### config.mk
export PLATFORM = ihp-sg13g2
export DESIGN_NAME = elevator_floor_strobe
export DESIGN_NICKNAME = d
export VERILOG_FILES = /design/src/rtl/elevator_pkg.sv /design/src/rtl/elevator_floor_strobe.sv
export SDC_FILE = /design/constraint.sdc
export NUM_CORES = 1
export LEC_CHECK = 0
export BUFFER_PORTS_ARGS = -buffer_cell sg13g2_buf_2
export CORE_AREA = 18 18 81 84
export CTS_CLUSTER_DIAMETER = 50
export DETAILED_ROUTE_END_ITERATION = 16
export DIE_AREA = 0 0 99 102
export PLACE_DENSITY_LB_ADDON = 0.2
export SETUP_SLACK_MARGIN = 0.2
export SYNTH_ARGS = -nofsm -noshare
export SYNTH_HDL_FRONTEND = slang
export SYNTH_SLANG_ARGS = --single-unit
### constraint.sdc
create_clock -name clk -period 0.9 [get_ports clk]
set_input_delay 0.18 -clock clk [delete_from_list [all_inputs] [get_ports clk]]
set_output_delay 0.18 -clock clk [all_outputs]
set_load 0.005 [all_outputs]
### src/rtl/elevator_pkg.sv
// Shared constants and types for the elevator controller/plant interface.
package elevator_pkg;

  localparam logic [1:0] AC_STOP    = 2'b00;
  localparam logic [1:0] AC_UP      = 2'b10;
  localparam logic [1:0] AC_DOWN    = 2'b01;
  localparam logic [1:0] AC_ILLEGAL = 2'b11;

  localparam logic [1:0] S_IDLE  = 2'd0;
  localparam logic [1:0] S_UP    = 2'd1;
  localparam logic [1:0] S_DOWN  = 2'd2;
  localparam logic [1:0] S_FAULT = 2'd3;

  typedef logic [1:0] floor_t;

  typedef enum logic [1:0] {
    IDLE  = S_IDLE,
    UP    = S_UP,
    DOWN  = S_DOWN,
    FAULT = S_FAULT
  } car_state_t;

endpackage

### src/rtl/elevator_floor_strobe.sv
// Floor-mark detection: one-cycle sensor pulse on arrival at a mark, plus last-floor register.
module elevator_floor_strobe
  import elevator_pkg::*;
#(
  parameter int TRAVEL_CYCLES = 16,
  parameter int POS_W         = $clog2(2*TRAVEL_CYCLES+1)
) (
  input  logic             clk,
  input  logic             rst_n,
  input  logic [POS_W-1:0] pos_next,
  input  logic             hold,
  output logic             s1,
  output logic             s2,
  output logic             s3,
  output floor_t           floor,
  output logic             at_floor
);

  localparam logic [POS_W-1:0] MARK1 = '0;
  localparam logic [POS_W-1:0] MARK2 = POS_W'(TRAVEL_CYCLES);
  localparam logic [POS_W-1:0] MARK3 = POS_W'(2*TRAVEL_CYCLES);

  logic [POS_W-1:0] pos_prev;
  logic             at1, at2, at3;
  logic             arrive;

  assign at1 = (pos_next == MARK1);
  assign at2 = (pos_next == MARK2);
  assign at3 = (pos_next == MARK3);
  // A pulse needs a real arrival: holding at a mark or a frozen car never strobes.
  assign arrive = (pos_next != pos_prev) && !hold;

  always_ff @(posedge clk or negedge rst_n) begin
    if (!rst_n) begin
      pos_prev <= '0;
      s1       <= 1'b0;
      s2       <= 1'b0;
      s3       <= 1'b0;
      floor    <= 2'd1;
      at_floor <= 1'b1;
    end else begin
      pos_prev <= pos_next;
      at_floor <= at1 | at2 | at3;
      s1       <= arrive & at1;
      s2       <= arrive & at2;
      s3       <= arrive & at3;
      if (arrive && at1) floor <= 2'd1;
      else if (arrive && at2) floor <= 2'd2;
      else if (arrive && at3) floor <= 2'd3;
    end
  end

endmodule

# Word level (Yosys, flattened, before mapping)
# Cells that the tools add are included.
dict set report totals {
  latchBits 0
  register_bits 12
  n_memories 0
  wordCells 24
  input_bits 9
  romBits 0
  output_inout_bits 6
  mem_bits_rw 0
}
dict set report op_classes {
  shifts 0
  n_reduce_logical 7
  magnitude_cmp 0
  eq_ne 3
  add_sub_neg 0
  div_mod_pow 0
  bitwise 5
  n_mul 0
  muxes 3
}
# operator n
set op_table {}
lappend op_table {{$eq A6 B5 Y1 const B} 1}
lappend op_table {{$eq A6 B6 Y1 const B} 1}
lappend op_table {{$logic_not A6 Y1} 1}
lappend op_table {{$mux W2} 3}
lappend op_table {{$ne A6 B6 Y1} 1}
lappend op_table {{$logic_and A1 B1 Y1} 4}
lappend op_table {{$and A1 B1 Y1} 3}
lappend op_table {{$reduce_bool A3 Y1} 1}
lappend op_table {{$or A1 B1 Y1} 2}
lappend op_table {{$logic_not A1 Y1} 1}

# Longest topological paths before layout
# Gate-level depths: netlist (run 1).
dict set report depth {
  ltp_word 6
  mapped_depth 4
  depth_no_buf 4
}

# Least setup slack after synthesis (run 1)
# OpenSTA, ideal clock, no wires.
dict set report synth_path {
  path_kind {input -> register}
  from {input port pos_next[3]}
  to {register floor[0]}
  setup_ns 0.143
  path_slack_ns 0.062
  arrival_ns 0.696
  required_time_ns 0.757
  cell_stages 4
  n_path_buf 0
  path_cell_list {or4_1 nor3_2 o21ai_1 a221oi_1}
}
dict set report synth_via {
  elab_chain_len 5
  elab_cells_between_ends 11
  cone_classes {eq/ne: 3; mux: 2; reduce/logical: 6}
}
# element line_no
set synth_lines {}
lappend synth_lines {{from (decl)} elevator_floor_strobe.sv:10} ;# input logic [POS_W-1:0] pos_next,
lappend synth_lines {{$ne A6 B6 Y1} elevator_floor_strobe.sv:31} ;# assign arrive = (pos_next != pos_prev) && !hold;
lappend synth_lines {{$logic_and A1 B1 Y1} elevator_floor_strobe.sv:31}
lappend synth_lines {{$logic_and A1 B1 Y1} elevator_floor_strobe.sv:48} ;# else if (arrive && at2) floor <= 2'd2;
lappend synth_lines {{$mux W2} elevator_floor_strobe.sv:48}
lappend synth_lines {{$mux W2} elevator_floor_strobe.sv:47} ;# if (arrive && at1) floor <= 2'd1;
lappend synth_lines {{to (signal assigned)} elevator_floor_strobe.sv:47}
lappend synth_lines {{to (signal assigned)} elevator_floor_strobe.sv:48}
lappend synth_lines {{to (signal assigned)} elevator_floor_strobe.sv:49} ;# else if (arrive && at3) floor <= 2'd3;
lappend synth_lines {{to (decl)} elevator_floor_strobe.sv:15} ;# output floor_t floor,
# Several ways; a longest one is shown, not always the timed one.
# A chain may end at the register's enable or synchronous reset.

# Worst setup path in the final report (run 1)
dict set report layout_path {
  from {register pos_prev[5]}
  to {register floor[0]}
}
dict set report layout_via {
  elab_chain_len 5
  elab_cells_between_ends 8
  cone_classes {eq/ne: 1; mux: 2; reduce/logical: 5}
}
# element line_no
set layout_lines {}
lappend layout_lines {{from (decl)} elevator_floor_strobe.sv:23} ;# logic [POS_W-1:0] pos_prev;
lappend layout_lines {{from (signal assigned)} elevator_floor_strobe.sv:42} ;# pos_prev <= pos_next;
lappend layout_lines {{$ne A6 B6 Y1 (*)} elevator_floor_strobe.sv:31}
lappend layout_lines {{$logic_and A1 B1 Y1 (*)} elevator_floor_strobe.sv:31}
lappend layout_lines {{$logic_and A1 B1 Y1} elevator_floor_strobe.sv:48}
lappend layout_lines {{$mux W2} elevator_floor_strobe.sv:48}
lappend layout_lines {{$mux W2} elevator_floor_strobe.sv:47}
# Mark *: on every way between the ends. The rest lies on a longest branch, timed or not.

==> impl_metrics.csv, run 1 <==
group,metric,value,unit
outcome,status,"finished, final reports clean",
floorplanning,taps,0,
placement,post_dp_cell_area,1110,µm²
floorplanning,die_h,102,µm
timing,finClkSkew,4.10,ps
setup_path,path_cells,"xnor2_1 > nand4_1 > buf_4 > o21ai_1 > a221oi_1",
final_layout,drive_gt1_frac,0.338,
setup_path,r2r_slack,80,ps
timing,period_share,0.913,
setup_path,cp-end-kind,"flop",
setup_path,worstPathMaxFanout,5,
synth,postSynthAreaPerCell,21.2,µm²
timing,layout_setup_ws,78.0,ps
cts,cts_root_buf,"buf_2",
setup_path,r2r_start,"pos_prev[5]",
grt,grt_max_degree,9,
floorplanning,ioPinCount,15,
power_and_ir_drop,power,1020,µW
timing,min_period,822,ps
cts,clock_latency,170,ps
synth,synth.net_count,52,
placement,place.gp.congestion,0.512,
synth,synth_cells,43,
route,num_vias,411,
power_and_ir_drop,ir_worst_vdd,3590,µV
floorplanning,initial_core_util,0.227,
final_layout,most-common-layout-cells,"20 x buf_2, 12 x dfrbpq_1, 6 x xnor2_1",
route,wire_per_inst,22.4,µm
grt,antenna_found_initial,0,
route,totalWireLength,1520,µm
setup_path,worstPathRequired,950,ps
floorplanning,rows,17,
power_and_ir_drop,p_per_area,893,nW/µm²
floorplanning,design.core.area,4010,µm²
timing,slew_headroom,0.924,
synth,ys_seq_area_frac,0.645,
min_path,hold_path_depth,1,
grt,overflow,0,
timing,finalHoldViolCount,0,
setup_path,crit_path_max_incr_delay,200,ps
grt,busiest_layer,"Metal2",
cts,cts_post_setup_buffers_inserted,0,
timing,rsz0062_at_grt,"yes",
final_layout,diodes,0,
placement,dp_hpwl,1250,µm
grt,grt_pass1_vias,440,
setup_path,cp-startpoint,"pos_prev[5]",
cts,cts_tree,"built",
timing,setup_viol,0,
cts,htreeDepth,1,
grt,metal2_usage,0.0569,
synth,synth.distinct_cells,19,
cts,numCtsBuffers,3,
min_path,hp-class,"in2reg",
cts,clkTransAtPathRegs,70,ps
route,ant_nets,0,
route,dr.pass1.iters,4,
cts,clock_sinks,12,
run,maxCapViolations,0,
route,drt-initial-drc-count,43,
synth,yosysWarnings,1,
setup_path,critical_path_buf_inv_count,1,
route,remaining_drc_errors,0,
placement,port_buffers,14,
setup_path,worstRegToRegCells,5,
setup_path,critPathTopFamily,"flip-flops",
power_and_ir_drop,p_leak,0.181,µW
route,metal3WireLength,797,µm
min_path,worstHoldStart,"pos_next[1]",
route,wl_metal2,673,µm
grt,grt_pass1_wl,2610,µm
final_layout,post-route-cell-area,1140,µm²
timing,worst_slew_pin_slew,191,ps
grt,grtUsagemetal3,0.0435,
setup_path,start_kind,"flop",
timing,drv_fanout,0,
final_layout,final_common_cell,"buf_2",
route,vias_per_cell,6.04,
cts,clk_path_buf_depth,2,
route,dr_wl_metal4,52,µm
timing,max_freq,1.22,GHz
placement,dpl_worst_slack,-73.7,ps
synth,netlist_area,911,µm²
floorplanning,die-area,10100,µm²
grt,grtUsagemetal4,0,
synth,ys_ff_latch,12,
setup_path,worstSetupPathType,"reg2reg",
setup_path,r2r-end,"floor[0]",
setup_path,arrival,870,ps
final_layout,fin_nets,79,
final_layout,area_delta_synth_final,24.9,%
timing,final_max_slew_viol_count,0,
setup_path,critPathSlowestCell,"dfrbpq_1",
min_path,whs_endpoint,"pos_prev[1]",
grt,grt_usage,0.0248,
floorplanning,die_w,99,µm
how the worst max path moves through the flow:
stage / end / slack [ps] / depth (start not counted)
2_1_floorplan: floor[0] / 60 / 4
3_3_place_gp: floor[0] / -50 / 5
3_5_place_dp: floor[0] / -70 / 5
4_1_cts: floor[0] / 80 / 5
5_1_grt: floor[0] / -10 / 5
6_report: floor[0] / 80 / 5
Yosys cell counts:
master	number	area [µm²]
nor2_1	1	7.26
or2_1	1	9.07
dfrbpq_1	12	588
nor4_1	1	10.9
xnor2_1	6	87.1
inv_1	5	27.2
a21oi_1	1	9.07
or4_1	1	14.5
o21ai_1	3	27.2
and3_1	1	12.7
nor2b_1	1	9.07
nand2_1	1	7.26
nor3_1	3	27.2
nand4_1	1	10.9
a22oi_1	1	10.8
a21o_1	1	12.7
and2_1	1	9.07
a221oi_1	1	14.5
nor3_2	1	16.3
cells by family (layout without fill, tap and decap cells):
logic type                after synthesis  count (layout)  synth area share
xor gates and xnor gates                6               6            0.0956
and+or+nand+nor                        13              13             0.147
buffers and inverters                   5              30            0.0299
AOI/OAI and AO/OA                       7               7            0.0816
DFF                                    12              12             0.645
worst register-to-register path, stage delays in order (launching register included):
cell and delay (ps):
dfrbpq_1 200, xnor2_1 90, nand4_1 130, buf_4 110, o21ai_1 90, a221oi_1 90
routing by layer:
layer | vias up | part of all wire
Metal3 | 14 | 0.52
Metal2 | 190 | 0.44
Metal4 | 0 | 0.034
Metal5 | - | 0
Metal1 | 207 | -
repair_timing:
item                       CTS  global route
hold buffers                 0             0
resized for setup            0             1
setup endpoints to repair    5             6
pin swaps                    2             2
registers in the layout (all words and copies together), names as in the netlist:
signal,cells
s1,1
floor,2
at_floor,1
s3,1
pos_prev,6
s2,1
area by class of cell:
cell class	count	area, µm²
fill	286	2870
sequential	12	588
multi-input combinational	26	296
timing repair buffer	22	198
inverter	5	29.0
clock buffer	3	27.2
report_power, final:
part           switching, µW  total [µW]  internal [µW]
Sequential              9.01         747            738
Combinational           48.5        97.1           48.6
Clock                    104         171           66.7
through the flow:
step / util / TNS [ps] / hold WS (ps) / cells
2_1_floorplan: - / 0 / 212 / 43
3_3_place_gp: 0.276 / -105 / 287 / 65
3_5_place_dp: 0.276 / -179 / 282 / 65
4_1_cts: 0.283 / 0 / 104 / 68
5_1_grt: 0.284 / -10.8 / 92.7 / 68
6_report: 0.284 / 0 / 107 / 68
Power figures use the tool's default switching activity.
==> inputs of run 2 (changes only) <==
--- a/config.mk
+++ b/config.mk
@@ -11,7 +11,8 @@
 export DETAILED_ROUTE_END_ITERATION = 16
 export DIE_AREA = 0 0 99 102
 export PLACE_DENSITY_LB_ADDON = 0.2
-export SETUP_SLACK_MARGIN = 0.2
+export SETUP_SLACK_MARGIN = 0.15
+export SLEW_MARGIN = 40
 export SYNTH_ARGS = -nofsm -noshare
 export SYNTH_HDL_FRONTEND = slang
 export SYNTH_SLANG_ARGS = --single-unit
==> impl_metrics.csv, run 2 (synthesis results as in run 1) <==
group,metric,value,unit
final_layout,final_util,0.283,
route,wl_metal2,677,µm
timing,hold-worst-slack,107,ps
cts,cts_post_setup_buffers_inserted,0,
grt,grt_pass1_wl,2610,µm
floorplanning,die_w,99,µm
route,wire_per_inst,22.4,µm
final_layout,fill_cells,287,
power_and_ir_drop,power_frac_seq,0.736,
power_and_ir_drop,share_comb_of_total_power,0.095,
power_and_ir_drop,clockPowerShare,0.169,
floorplanning,rows,17,
route,top_layer_used,"Metal4",
final_layout,drive_gt1_frac,0.324,
setup_path,worstSetupPathType,"reg2reg",
route,dr.pass1.iters,4,
route,vias_per_cell,6.03,
timing,finalHoldViolCount,0,
timing,rsz0062_at_grt,"yes",
min_path,hp-class,"in2reg",
power_and_ir_drop,internal-power,853,µW
timing,finClkSkew,3.98,ps
timing,setup_viol,0,
floorplanning,die_h,102,µm
cts,cts_root_buf,"buf_2",
route,remaining_drc_errors,0,
final_layout,fin_nets,79,
grt,grt_max_degree,9,
setup_path,worstPathMaxFanout,5,
route,totalWireLength,1530,µm
final_layout,final_common_cell,"buf_2",
timing,slew_headroom,0.924,
timing,max_freq,1.22,GHz
final_layout,most-common-layout-cells,"20 x buf_2, 12 x dfrbpq_1, 6 x xnor2_1",
final_layout,diodes,0,
final_layout,area_delta_synth_final,24.7,%
grt,overflow,0,
route,drt-initial-drc-count,43,
floorplanning,design.core.area,4010,µm²
floorplanning,taps,0,
cts,post_cts_resized,0,
cts,clk_path_buf_depth,2,
final_layout,regMostFlops,"pos_prev",
cts,clkTransAtPathRegs,70,ps
final_layout,layout.area.seq,588,µm²
placement,post_dp_cell_area,1110,µm²
grt,antenna_found_initial,0,
power_and_ir_drop,ir_worst_vdd,3590,µV
floorplanning,ioPinCount,15,
final_layout,reg_top3,"pos_prev x6, floor x2",
power_and_ir_drop,p_sw,160,µW
outcome,status,"finished, final reports clean",
route,metal3WireLength,795,µm
grt,grt_usage,0.0248,
placement,place.gp.congestion,0.512,
final_layout,post-route-cell-area,1140,µm²
power_and_ir_drop,p_sw_frac,0.158,
floorplanning,initial_core_util,0.227,
placement,dp_hpwl,1250,µm
timing,final_max_slew_viol_count,0,
cts,clock_latency,170,ps
placement,port_buffers,14,
grt,grt_pass1_vias,440,
floorplanning,die-area,10100,µm²
setup_path,arrival,870,ps
route,ant_nets,0,
power_and_ir_drop,p_per_area,892,nW/µm²
cts,cts_tree,"built",
timing,worst_slew_pin_slew,191,ps
setup_path,start_kind,"flop",
power_and_ir_drop,p_leak,0.181,µW
setup_path,worstPathRequired,950,ps
cts,clock_sinks,12,
timing,min_period,819,ps
setup_path,cp-end-kind,"flop",
route,dr_wl_metal4,52,µm
timing,drv_fanout,0,
timing,period_share,0.910,
cts,htreeDepth,1,
cts,numCtsBuffers,3,
route,num_vias,410,
run,maxCapViolations,0,
final_layout,largest_reg_flops,6,
final_layout,multi_input_area,296,µm²
-- run 2: per-layer routing --
| metal | global-route usage | vias up |
|---|---|---|
| Metal4 | 0 | 0 |
| Metal2 | 0.0569 | 189 |
| Metal5 | 0 | - |
| Metal1 | - | 207 |
| Metal3 | 0.0435 | 14 |
-- run 2: power by group through the flow --
stage               combinational (µW)  sequential, µW  clock, µW
floorplan                         35.9             757          0
global placement                  98.9             757          0
detailed placement                99.3             757          0
CTS                               99.2             745        178
global route                       109             746        201
finish                            96.5             746        171
-- run 2: timing repair --
item	CTS	global route
pin swaps	2	2
endpoints found under the setup margin	5	5
hold buffers	0	0
-- run 2: layout make-up --
cell class / instances / share of cell area
clock buffer: 3 / 0.0240
multi-input combinational: 26 / 0.260
timing repair buffer: 22 / 0.174
sequential: 12 / 0.518
inverter: 5 / 0.0240
-- run 2: worst paths after layout --
| check | from | end | slack, ps | cells after the start |
|---|---|---|---|---|
| max | pos_prev[5] | floor[0] | 80 | 5 |
| min | pos_next[1] | pos_prev[1] | 110 | 1 |
| max reg2reg | pos_prev[5] | floor[0] | 80 | 5 |
| min reg2reg | floor[1] | floor[1] | 300 | 2 |
| max in group asynchronous | rst_n | s3 | 480 | 2 |
| min in group asynchronous | rst_n | pos_prev[0] | 260 | 1 |
-- run 2: through the flow --
step	worst slack, ps	power (µW)	TNS, ps	instances
4_1_cts	77.2	1020	0	68
6_report	80.8	1010	0	68
3_3_place_gp	-45.7	856	-105	65
5_1_grt	-10.8	1060	-10.8	68
3_5_place_dp	-73.7	856	-179	65
2_1_floorplan	61.6	793	0	43
-- run 2: worst max-delay path, cell delays in order, from the launching register on --
cell and delay, ps:
dfrbpq_1 200, xnor2_1 90, nand4_1 130, buf_4 110, o21ai_1 90, a221oi_1 90
==> inputs of run 3 (changes only) <==
--- a/config.mk
+++ b/config.mk
@@ -10,7 +10,7 @@
 export CTS_CLUSTER_DIAMETER = 50
 export DETAILED_ROUTE_END_ITERATION = 16
 export DIE_AREA = 0 0 99 102
-export PLACE_DENSITY_LB_ADDON = 0.2
+export PLACE_DENSITY = 0.53
 export SETUP_SLACK_MARGIN = 0.15
 export SLEW_MARGIN = 40
 export SYNTH_ARGS = -nofsm -noshare
==> impl_metrics.csv, run 3 (synthesis results as in run 1) <==
group,metric,value,unit
placement,post_dp_cell_area,1090,µm²
timing,worst_slew_pin_slew,185,ps
floorplanning,initial_core_util,0.227,
floorplanning,die_h,102,µm
cts,cts_tree,"built",
final_layout,regMostFlops,"pos_prev",
cts,clk_path_buf_depth,2,
grt,grt_pass1_vias,371,
setup_path,worstPathRequired,960,ps
final_layout,final_util,0.280,
grt,antenna_found_initial,0,
outcome,status,"finished, final reports clean",
grt,grt_pass1_wl,2610,µm
final_layout,area_delta_synth_final,23.1,%
power_and_ir_drop,ir_worst_vdd,2810,µV
timing,finalHoldViolCount,0,
timing,fin_setup_tns,0,ps
cts,cts_root_buf,"buf_2",
floorplanning,ioPinCount,15,
route,num_vias,351,
setup_path,cp-end-kind,"flop",
setup_path,arrival,910,ps
route,totalWireLength,1570,µm
final_layout,fin_nets,76,
timing,final_max_slew_viol_count,0,
setup_path,worstPathMaxFanout,5,
timing,drv_fanout,0,
grt,grt_max_degree,8,
setup_path,worstSetupPathType,"reg2reg",
setup_path,r2r_start,"pos_prev[4]",
cts,clkTransAtPathRegs,70,ps
min_path,whs_endpoint,"pos_prev[3]",
cts,clock_sinks,12,
power_and_ir_drop,p_per_area,900,nW/µm²
timing,setup_viol,0,
floorplanning,rows,17,
cts,cts_post_setup_buffers_inserted,0,
final_layout,diodes,0,
timing,slew_headroom,0.926,
grt,grtUsagemetal3,0.0327,
grt,grt_usage,0.0241,
route,vias_per_cell,5.40,
setup_path,worstRegToRegCells,5,
route,wire_per_inst,24.2,µm
cts,hold_buffers,0,
floorplanning,taps,0,
placement,dp_hpwl,1250,µm
min_path,hp-class,"in2reg",
timing,period_share,0.948,
timing,rsz0062_at_grt,"yes",
route,remaining_drc_errors,0,
run,maxCapViolations,0,
floorplanning,design.core.area,4010,µm²
setup_path,r2r-end,"s3",
floorplanning,die-area,10100,µm²
min_path,worstHoldStart,"pos_next[3]",
final_layout,reg_top3,"pos_prev x6, floor x2",
placement,place.gp.congestion,0.464,
power_and_ir_drop,power,1010,µW
floorplanning,die_w,99,µm
cts,numCtsBuffers,3,
grt,busiest_layer,"Metal2",
final_layout,most-common-layout-cells,"20 x buf_2, 12 x dfrbpq_1, 6 x xnor2_1",
grt,grtUsagemetal4,0,
final_layout,post-route-cell-area,1120,µm²
final_layout,final_common_cell,"buf_2",
cts,clock_latency,160,ps
placement,port_buffers,14,
setup_path,r2r_slack,50,ps
grt,metal2_usage,0.0672,
setup_path,start_kind,"flop",
min_path,hold_path_depth,1,
timing,finClkSkew,2.21,ps
route,drt-initial-drc-count,17,
cts,htreeDepth,1,
route,ant_nets,0,
final_layout,fill_cells,285,
final_layout,drive_gt1_frac,0.354,
final_layout,largest_reg_flops,6,
grt,overflow,0,
timing,min_period,853,ps
timing,max_freq,1.17,GHz
route,dr.pass1.iters,3,
power_and_ir_drop,p_leak,0.183,µW
-- run 3: changes by cell type in the layout (fill, tap and decap cells not counted), sizes merged --
cell	change
buf	-3
-- run 3: routing by layer --
metal / up-vias / wire (µm)
Metal4: 0 / 4
Metal1: 201 / -
Metal3: 2 / 589
Metal2: 148 / 979
Metal5: - / 0
-- run 3: metrics by stage --
| step | hold WS [ps] | instances | setup slack, ps |
|---|---|---|---|
| after floorplan | 212 | 43 | 61.6 |
| after global placement | 278 | 62 | -67.5 |
| after detailed placement | 282 | 62 | -65.6 |
| after CTS | 110 | 65 | 70.7 |
| after global routing | 101 | 65 | -17.6 |
| final | 117 | 65 | 46.8 |
-- run 3: repair_timing --
item                                    CTS  global route
gates cloned                              0             0
resized for setup                         0             1
pin swaps                                 1             3
endpoints found under the setup margin    5             5
-- run 3: report_power, final --
part           internal [µW]  total [µW]  switching (µW)
Sequential               738         745            6.77
Clock                   66.7         169             102
Combinational           46.6        94.7            48.2
Total                    851        1010             157
-- run 3: worst max-delay path by stage --
stage	start	endpoint	slack [ps]	cells past startpoint
after floorplan	pos_next[3]	floor[0]	60	4
after CTS	pos_prev[1]	floor[1]	70	5
after detailed placement	pos_next[3]	s2	-70	5
final	pos_prev[4]	s3	50	5
after global routing	pos_prev[4]	floor[0]	-20	5
after global placement	pos_next[1]	floor[0]	-70	5
-- run 3: area by class of cell --
type	count	area [µm²]	area share
sequential	12	588	0.524
timing repair buffer	19	176	0.157
clock buffer	3	27.2	0.0243
multi-input combinational	26	303	0.270
inverter	5	27.2	0.0243
-- run 3: critical path: stages (launching register included) --
cell	delay (ps)
dfrbpq_1	200
xnor2_1	100
nand4_1	130
buf_4	110
o21ai_1	140
nor3_1	60
